### src/rtl/port_allocator_if.sv
// port_allocator_if: request/release inputs and grant/ownership outputs of the output-port allocator
interface port_allocator_if #(
  parameter int PORTS = 4,
  parameter int DIR_W = 2
);
  logic [PORTS-1:0]       req_i;
  logic [PORTS*DIR_W-1:0] dest_i;
  logic [PORTS-1:0]       rel_i;
  logic [PORTS-1:0]       gnt_o;
  logic [PORTS-1:0]       hold_o;
  logic [PORTS-1:0]       out_busy_o;
  logic [PORTS*DIR_W-1:0] out_owner_o;
  logic [PORTS-1:0]       loopback_o;
  modport master (
    output req_i, dest_i, rel_i,
    input  gnt_o, hold_o, out_busy_o, out_owner_o, loopback_o
  );
  modport slave (
    input  req_i, dest_i, rel_i,
    output gnt_o, hold_o, out_busy_o, out_owner_o, loopback_o
  );
endinterface

### src/rtl/port_allocator.sv
// port_allocator: per-output round-robin FREE/OWNED allocator holding ownership until the owner releases
module port_allocator #(
  parameter int PORTS          = 4,
  parameter int DIR_W          = 2,
  parameter bit ALLOW_LOOPBACK = 1'b0
) (
  input logic clk,
  input logic rst,
  port_allocator_if.slave bus
);
  typedef enum logic {FREE, OWNED} state_t;
  state_t           st_q  [PORTS];
  state_t           st_d  [PORTS];
  logic [DIR_W-1:0] own_q [PORTS];
  logic [DIR_W-1:0] own_d [PORTS];
  logic [DIR_W-1:0] ptr_q [PORTS];
  logic [DIR_W-1:0] ptr_d [PORTS];
  logic [PORTS-1:0] cand  [PORTS];
  logic [PORTS-1:0] gnt_q, gnt_d, loop_q, loop_d, hold, busy;
  always_comb begin
    logic             found;
    logic [DIR_W-1:0] w, idx;
    hold   = '0;
    busy   = '0;
    gnt_d  = '0;
    loop_d = '0;
    found  = 1'b0;
    w      = '0;
    idx    = '0;
    for (int j = 0; j < PORTS; j++) begin
      busy[j] = st_q[j] == OWNED;
      if (busy[j]) hold[own_q[j]] = 1'b1;
    end
    for (int i = 0; i < PORTS; i++) begin
      loop_d[i] = !ALLOW_LOOPBACK && bus.req_i[i] && !hold[i] && bus.dest_i[i*DIR_W +: DIR_W] == DIR_W'(i);
      for (int j = 0; j < PORTS; j++)
        cand[j][i] = bus.req_i[i] && !hold[i] && bus.dest_i[i*DIR_W +: DIR_W] == DIR_W'(j) && (ALLOW_LOOPBACK || i != j);
    end
    for (int j = 0; j < PORTS; j++) begin
      st_d[j]  = st_q[j];
      own_d[j] = own_q[j];
      ptr_d[j] = ptr_q[j];
      found    = 1'b0;
      w        = '0;
      if (st_q[j] == FREE) begin
        for (int k = 0; k < PORTS; k++) begin
          idx = ptr_q[j] + DIR_W'(k);
          if (!found && cand[j][idx]) begin
            found = 1'b1;
            w     = idx;
          end
        end
        if (found) begin
          st_d[j]  = OWNED;
          own_d[j] = w;
          ptr_d[j] = w + 1'b1;
          gnt_d[w] = 1'b1;
        end
      end else if (bus.rel_i[own_q[j]]) begin
        st_d[j]  = FREE;
        own_d[j] = '0;
      end
    end
  end
  always_ff @(posedge clk) begin
    if (rst) begin
      for (int j = 0; j < PORTS; j++) begin
        st_q[j]  <= FREE;
        own_q[j] <= '0;
        ptr_q[j] <= '0;
      end
      gnt_q  <= '0;
      loop_q <= '0;
    end else begin
      for (int j = 0; j < PORTS; j++) begin
        st_q[j]  <= st_d[j];
        own_q[j] <= own_d[j];
        ptr_q[j] <= ptr_d[j];
      end
      gnt_q  <= gnt_d;
      loop_q <= loop_d;
    end
  end
  assign bus.gnt_o      = gnt_q;
  assign bus.loopback_o = loop_q;
  assign bus.hold_o     = hold;
  assign bus.out_busy_o = busy;
  for (genvar g = 0; g < PORTS; g++) begin : g_own
    assign bus.out_owner_o[g*DIR_W +: DIR_W] = own_q[g];
  end
endmodule

### src/flat_wrapper.sv
// flat-port wrapper written by rule: the top's interface ports become plain ports
module port_allocator_flat 
#(
  parameter int PORTS          = 4,
  parameter int DIR_W          = 2,
  parameter bit ALLOW_LOOPBACK = 1'b0
)
  (clk, rst, bus_req_i, bus_dest_i, bus_rel_i, bus_gnt_o, bus_hold_o, bus_out_busy_o, bus_out_owner_o, bus_loopback_o);
  port_allocator_if #(.PORTS(PORTS), .DIR_W(DIR_W)) bus_i ();
  input logic clk;
  input logic rst;
  input wire logic [$bits(bus_i.req_i)-1:0] bus_req_i;
  input wire logic [$bits(bus_i.dest_i)-1:0] bus_dest_i;
  input wire logic [$bits(bus_i.rel_i)-1:0] bus_rel_i;
  output wire logic [$bits(bus_i.gnt_o)-1:0] bus_gnt_o;
  output wire logic [$bits(bus_i.hold_o)-1:0] bus_hold_o;
  output wire logic [$bits(bus_i.out_busy_o)-1:0] bus_out_busy_o;
  output wire logic [$bits(bus_i.out_owner_o)-1:0] bus_out_owner_o;
  output wire logic [$bits(bus_i.loopback_o)-1:0] bus_loopback_o;
  assign bus_i.req_i = bus_req_i;
  assign bus_i.dest_i = bus_dest_i;
  assign bus_i.rel_i = bus_rel_i;
  assign bus_gnt_o = bus_i.gnt_o;
  assign bus_hold_o = bus_i.hold_o;
  assign bus_out_busy_o = bus_i.out_busy_o;
  assign bus_out_owner_o = bus_i.out_owner_o;
  assign bus_loopback_o = bus_i.loopback_o;
  port_allocator #(.PORTS(PORTS), .DIR_W(DIR_W), .ALLOW_LOOPBACK(ALLOW_LOOPBACK)) u_core (.clk(clk), .rst(rst), .bus(bus_i));
endmodule
### config.mk
export PLATFORM = asap7
export DESIGN_NAME = port_allocator_flat
export DESIGN_NICKNAME = d
export VERILOG_FILES = /design/src/rtl/port_allocator_if.sv /design/src/rtl/port_allocator.sv /design/src/flat_wrapper.sv
export SDC_FILE = /design/constraint.sdc
export NUM_CORES = 1
export LEC_CHECK = 0
export BUFFER_PORTS_ARGS = -buffer_cell BUFx2_ASAP7_75t_R
export CORE_AREA = 0.5 0.5 11.9 12.1
export CORNER = TC
export CTS_BUF_LIST = BUFx8_ASAP7_75t_R BUFx16f_ASAP7_75t_R
export DETAILED_ROUTE_END_ITERATION = 16
export DIE_AREA = 0 0 12.4 12.6
export HOLD_SLACK_MARGIN = 5.0
export PLACE_DENSITY_LB_ADDON = 0.3
export SYNTH_ARGS = -nofsm -noshare
export SYNTH_HDL_FRONTEND = slang
export SYNTH_SLANG_ARGS = --single-unit
### constraint.sdc
# times in ps, capacitances in fF
create_clock -name clk -period 400 [get_ports clk]
set_clock_uncertainty 10 [all_clocks]
set_input_delay 40 -clock clk [delete_from_list [all_inputs] [get_ports clk]]
set_output_delay 40 -clock clk [all_outputs]
set_load 3 [all_outputs]
==> summary.txt, run 1 <==
Finish
  – Commonest non-fill, non-tap cell in the layout: BUFx2
  – Non-filler instance count after layout: 370
  – Most frequent cells in the layout: BUFx2 (42), INVx1 (35), DFFHQNx1 (28)
  – N_diodes: 0
  – Share of layout cells above drive strength 1: 0.413
  – # fillers: 618
  – Synth-to-layout area growth: 14.2%
  – Final #Nets: 305

Timing
  – Final worst slack: 48.8 ps
  – Setup_tns: 0 ps
  – Slew @ Worst Pin: 144 ps
  – Setup-failing EPs final: 0
  – Fin Hold WS: 13.1 ps
  – Tmin final: 351 ps
  – Final Hold Viols: 0
  – Fmax: 2.85 GHz
  – Slew margin rel.: 0.549
  – RSZ-0062 raised after global routing: no
  – Max-slew violation count: 0
  – Tcrit/Tclk final: 0.878

Critical path
  – Worst-path fanout max: 9
  – Arrival time at the worst endpoint: 387 ps
  – Kind of end point of the critical path: flip-flop
  – CP Data Required Time: 436 ps
  – Category of the worst setup path launch point: flip-flop
  – Crit Path Category: flip-flop to flip-flop

Clock tree
  – Cts repair resizes: 0
  – Clk pin slew, worst setup/hold paths: 21 ps
  – CTS Sinks: 28
  – Clk Latency, worst-skew pair: 48 ps
  – CTS Buffer Depth: 2
  – Root buf cell: BUFx8
  – H-tree Lvls: 1
  – Setup Buffers After CTS: 0
  – CTS tree: done
  – Num CTS Buffers: 3

Route
  – Drt first-iter violations: 87
  – WL/cell: 2.19 um
  – Final ANT Viol Nets: 0
  – Vias post-DR: 2683
  – DR vias/cell: 7.25
  – Drt first pass iters: 4
  – Routed wire length: 812 um
  – Post-route DRC: 0

Logic synthesis
  – Share of flip-flops with an asynchronous set or reset: 0
  – Prevailing post-synth register cell: DFFHQNx1
  – Adder-Cell Fraction of Synth Area: 0
  – Mapped cell area: 31.4 um^2
  – Post-synthesis xor/xnor area fraction: 0
  – Main combinational cell family by area after synthesis: compound AO/OA/AOI/OAI gates
  – Syn nets: 274
  – Seq/Total Area, Yosys: 0.260
  – Compound-Gate Fraction of Synth Area: 0.323
  – Avg Cell Area, Syn: 0.123 um^2
  – Simple-gate portion of the synthesized area: 0.287
  – Number of synthesized register bits: 28
  – Ys Warns: 1
  – Unique cell type count in the Yosys netlist: 39
  – Syn Inst Count: 256

Pwr
  – Logic pwr share: 0.316
  – Psw: 80.7 uW
  – Final Power: 242 uW
  – Seq pwr share: 0.429
  – Share of power burned in the clock network: 0.255
  – Peak supply drop: 2.58 mV
  – Switching share of power: 0.333
  – Pint: 161 uW
  – Pwr dens: 6740 nW/um^2
  – Leak pwr: 0.0303 uW

Place
  – Global placement routability congestion: 0.549
  – Total placed cells including tap cells: 365
  – Dpl hpwl: 641 um
  – Pre-CTS WS: 51.8 ps
  – # port buffers: 41

Outcome
  – Status: finished clean

Hold path
  – Tightest Hold Check Type: input port to flip-flop

Flow run
  – Max-cap violations: 0

Floorplan
  – Core ar.: 129 um^2
  – # rows: 42
  – I/O pin count: 42
  – Die area: 156 um^2
  – Initial Util: 0.244
  – Die height: 12.6 um
  – Die Width: 12.4 um

Global route
  – Largest net degree at the start of global routing: 21
  – Gr ovfl total: 0
  – GRT Util Overall: 0.0627
  – First-pass GRT wire length: 1240 um
  – Vias in the first global route: 2483
-- registers in the layout, summed over array words and instances, names as in the netlist --
name / cells
u_core.bus.loopback_o: 4
u_core.st_q: 4
u_core.own_q: 8
u_core.ptr_q: 8
u_core.bus.gnt_o: 4
-- cells by family after synthesis --
logic type | Yosys count
and+or+nand+nor | 95
DFF | 28
AOI/OAI and AO/OA | 73
buffers and inverters | 60
-- stage by stage --
stage               area [um^2]  utilization
floorplan                  31.4            -
global placement           35.1        0.273
detailed placement         35.1        0.273
CTS                        35.9        0.279
global route               35.9        0.279
finish                     35.9        0.279
-- cell usage after synthesis, drive strengths merged, types with 7 or more instances --
master  number  area share
AND2         7       0.019
AND3        12       0.033
AND4        10       0.033
AND5         8       0.030
AO21         7       0.019
BUF         16       0.056
DFFHQN      28        0.26
INV         44       0.074
NAND2       23       0.064
NOR2         7       0.019
OA21        12       0.039
OA211       10       0.037
OA33         8       0.037
OR2          7       0.019
OR3          7       0.020
OR4          7       0.023
OR5          7       0.026
-- path summary, 6_finish.rpt --
check	startpoint	end	slack, ps	cells past startpoint
worst min register to register	u_core.ptr_q[0][7]$_SDFFE_PP0P_	u_core.ptr_q[0][7]$_SDFFE_PP0P_	49	1
worst max register to register	u_core.st_q[0]$_SDFF_PP0_	u_core.bus.gnt_o[0]$_SDFF_PP0_	49	6
worst min-delay path	rst	u_core.own_q[0][1]$_SDFFE_PP0P_	13	2
worst max-delay path	u_core.st_q[0]$_SDFF_PP0_	u_core.bus.gnt_o[0]$_SDFF_PP0_	49	6
-- power groups by stage --
stage | clock network, uW | registers, uW | logic (uW)
finish | 61.7 | 104 | 76.6
global route | 64.4 | 104 | 80.1
CTS | 62.6 | 104 | 76.7
detailed placement | 0 | 107 | 76.3
global placement | 0 | 107 | 76.2
floorplan | 0 | 100 | 69.9
-- worst max-delay path: stages, from the launching register on --
cell and delay [ps]:
DFFHQNx1 96, INVx8 18, AO33x2 52, OR5x1 62
AO32x1 45, OA211x2 40, OA31x2 25
-- layout make-up --
class / count / area, um^2 / area share
Sequential cell: 28 / 8.16 / 0.227
Inverter: 44 / 2.33 / 0.0650
Multi-Input combinational cell: 168 / 19.2 / 0.535
Timing Repair Buffer: 42 / 3.06 / 0.0853
Tap cell: 84 / 2.45 / 0.0682
Clock buffer: 4 / 0.700 / 0.0195
-- routing by layer --
layer,track usage,wire length [um],vias up
M7,0,0,-
M6,0,0,0
M5,0.0111,17,0
M4,0.0143,56,25
M3,0.124,388,157
M2,0.155,349,1480
M1,-,-,1021
-- repair_timing --
action | in CTS | in global routing
endpoints found under the setup margin | 0 | 0
hold buffers | 1 | 0
hold endpoints to repair | 1 | 0
Note: power is estimated with default switching activity, not from simulation.
==> inputs of run 2 (changes only) <==
--- a/config.mk
+++ b/config.mk
@@ -6,6 +6,8 @@
 export NUM_CORES = 1
 export LEC_CHECK = 0
 export BUFFER_PORTS_ARGS = -buffer_cell BUFx2_ASAP7_75t_R
+export CELL_PAD_IN_SITES_DETAIL_PLACEMENT = 1
+export CELL_PAD_IN_SITES_GLOBAL_PLACEMENT = 1
 export CORE_AREA = 0.5 0.5 11.9 12.1
 export CORNER = TC
 export CTS_BUF_LIST = BUFx8_ASAP7_75t_R BUFx16f_ASAP7_75t_R
@@ -13,6 +15,7 @@
 export DIE_AREA = 0 0 12.4 12.6
 export HOLD_SLACK_MARGIN = 5.0
 export PLACE_DENSITY_LB_ADDON = 0.3
+export SKIP_CTS_REPAIR_TIMING = 1
 export SYNTH_ARGS = -nofsm -noshare
 export SYNTH_HDL_FRONTEND = slang
 export SYNTH_SLANG_ARGS = --single-unit
==> run 2 against run 1 <==
Compared with the run above: global-route usage grew 0.44 points; combinational power barely moved; final area unchanged; largest power group unchanged; sequential power hardly changed.
==> summary.txt, run 2 (synthesized netlist as in run 1, its figures left out) <==
Place
  – Global placement routability congestion: 0.531 (-3.3%)
  – DP Area: 35.1 um^2 (unchanged)
  – Dpl hpwl: 673 um (+5.0%)
  – Pre-CTS WS: 51.7 ps (-0.0890 ps)
  – # port buffers: 41 (unchanged)

Critical path
  – Category of the worst setup path launch point: flip-flop
  – R2R Path End: u_core.bus.gnt_o[0]$_SDFF_PP0_
  – Slowest stage cell, crit path: DFFHQNx1
  – RR Startpoint: u_core.st_q[0]$_SDFF_PP0_
  – CP Launch Point: u_core.st_q[0]$_SDFF_PP0_
  – CP Data Required Time: 434 ps (about the same)
  – Worst r2r path cells: 6 (unchanged)
  – Max stage delay on crit path: 97 ps (about the same)
  – CP cell instances: INVx8, AO33x2, OR5x1, AO32x1, OA211x2, OA31x2
  – Kind of end point of the critical path: flip-flop
  – R2R Setup Slk: 44 ps (-5 ps)
  – Crit Path Category: flip-flop to flip-flop
  – Arrival time at the worst endpoint: 391 ps (+4 ps)
  – Worst-path fanout max: 9 (unchanged)

Clock tree
  – CTS tree: done
  – H-tree Lvls: 1 (unchanged)
  – CTS Sinks: 28 (unchanged)
  – Root buf cell: BUFx8
  – CTS Buffer Depth: 2 (unchanged)
  – Clk Latency, worst-skew pair: 48 ps (about the same)
  – Clk pin slew, worst setup/hold paths: 21 ps (about the same)
  – Num CTS Buffers: 3 (unchanged)

Timing
  – Tmin final: 356 ps (+5.07 ps)
  – RSZ-0062 raised after global routing: no
  – Final Hold Viols: 0 (unchanged)
  – Fmax: 2.81 GHz (-1.4%)
  – Setup_tns: 0 ps (unchanged)
  – Slew @ Worst Pin: 155 ps (+11.0 ps)
  – Max-slew violation count: 0 (unchanged)
  – Slew margin rel.: 0.514 (-0.0345)
  – Final worst slack: 43.7 ps (-5.07 ps)
  – Tcrit/Tclk final: 0.891 (+0.0127)
  – Setup-failing EPs final: 0 (unchanged)
  – Fin Hold WS: 11.1 ps (-2.01 ps)

Hold path
  – Tightest Hold Check Type: input port to flip-flop
  – Hold Path Depth: 2 (unchanged)
  – Beginning of the worst hold path: rst
  – Hold Path End: u_core.ptr_q[0][3]$_SDFFE_PP0P_

Finish
  – Share of layout cells above drive strength 1: 0.413 (unchanged)
  – Most frequent cells in the layout: BUFx2 (42), INVx1 (35), DFFHQNx1 (28)
  – N_diodes: 0 (unchanged)
  – Commonest non-fill, non-tap cell in the layout: BUFx2
  – Synth-to-layout area growth: 14.2% (unchanged)
  – Design Area, Final: 35.9 um^2 (unchanged)
  – Final #Nets: 305 (unchanged)
  – # fillers: 722 (+17%)
  – Top flop regs: u_core.own_q x8, u_core.ptr_q x8

Floorplan
  – Die area: 156 um^2 (unchanged)
  – Die Width: 12.4 um (unchanged)
  – Die height: 12.6 um (unchanged)
  – I/O pin count: 42 (unchanged)
  – Core ar.: 129 um^2 (unchanged)
  – # rows: 42 (unchanged)
  – Initial Util: 0.244 (unchanged)

Flow run
  – Max-cap violations: 0 (unchanged)

Route
  – DR vias/cell: 7.12 (-1.8%)
  – Routed wire length: 857 um (+5.5%)
  – Drt first pass iters: 2 (-2)
  – Vias post-DR: 2635 (-1.8%)
  – Drt first-iter violations: 93 (+6.9%)
  – Final ANT Viol Nets: 0 (unchanged)
  – WL/cell: 2.32 um (+5.5%)
  – Post-route DRC: 0 (unchanged)

Global route
  – Largest net degree at the start of global routing: 21 (unchanged)
  – Vias in the first global route: 2587 (+4.2%)
  – Gr ovfl total: 0 (unchanged)
  – GRT Util Overall: 0.0671 (+0.00438)
  – First-pass GRT wire length: 1320 um (+6.7%)

Pwr
  – Leak pwr: 0.0303 uW (unchanged)
  – Final Power: 243 uW (+0.52%)
  – Peak supply drop: 2.11 mV (-18%)
  – Pwr dens: 6780 nW/um^2 (+0.52%)

Outcome
  – Status: finished clean
==> run 2: cell counts in the layout (fill, tap and decap cells not counted) <==
Identical to the previous run, type by type.
==> run 2: metal layers <==
metal	global-route usage	routed length, um	vias to the layer above
M7	0	0	-
M6	0	0	0
M5	0.0116	16	0
M4	0.0156	52	28
M3	0.139	420	147
M2	0.158	368	1439
M1	-	-	1021
==> run 2: per-stage QoR <==
| step | instances | util |
|---|---|---|
| final | 370 | 0.279 |
| after floorplan | 256 | - |
| after CTS | 369 | 0.279 |
| after detailed placement | 365 | 0.273 |
| after global placement | 365 | 0.273 |
| after global routing | 370 | 0.279 |
==> run 2: worst max-delay path: cells and delay by family, from the launching register on <==
family / cells / cell delay [ps]
DFF: 1 / 97
and+or+nand+nor: 1 / 62
buffers and inverters: 1 / 18
AOI/OAI and AO/OA: 4 / 164
==> run 2: report_power, final <==
part | leakage [uW] | internal, uW | switching, uW
registers | 0.00626 | 92.5 | 11.2
logic | 0.0231 | 34.6 | 42.1
clock network | 0.000955 | 34.1 | 28.8
total | 0.0303 | 161 | 82.0
==> run 2: layout make-up <==
class | count | area (um^2) | area share
Clock buffer | 4 | 0.700 | 0.0195
Sequential cell | 28 | 8.16 | 0.227
Multi-Input combinational cell | 168 | 19.2 | 0.535
Timing Repair Buffer | 42 | 3.06 | 0.0853
Tap cell | 84 | 2.45 | 0.0682
Inverter | 44 | 2.33 | 0.0650
==> run 2: worst max-delay path by stage <==
stage / cells after the start / slack [ps] / endpoint
2_1_floorplan: 6 / 82 / u_core.bus.gnt_o[0]$_SDFF_PP0_
3_3_place_gp: 6 / 51 / u_core.bus.gnt_o[0]$_SDFF_PP0_
3_5_place_dp: 6 / 52 / u_core.bus.gnt_o[0]$_SDFF_PP0_
4_1_cts: 6 / 49 / u_core.bus.gnt_o[0]$_SDFF_PP0_
5_1_grt: 6 / 40 / u_core.bus.gnt_o[0]$_SDFF_PP0_
6_report: 6 / 44 / u_core.bus.gnt_o[0]$_SDFF_PP0_
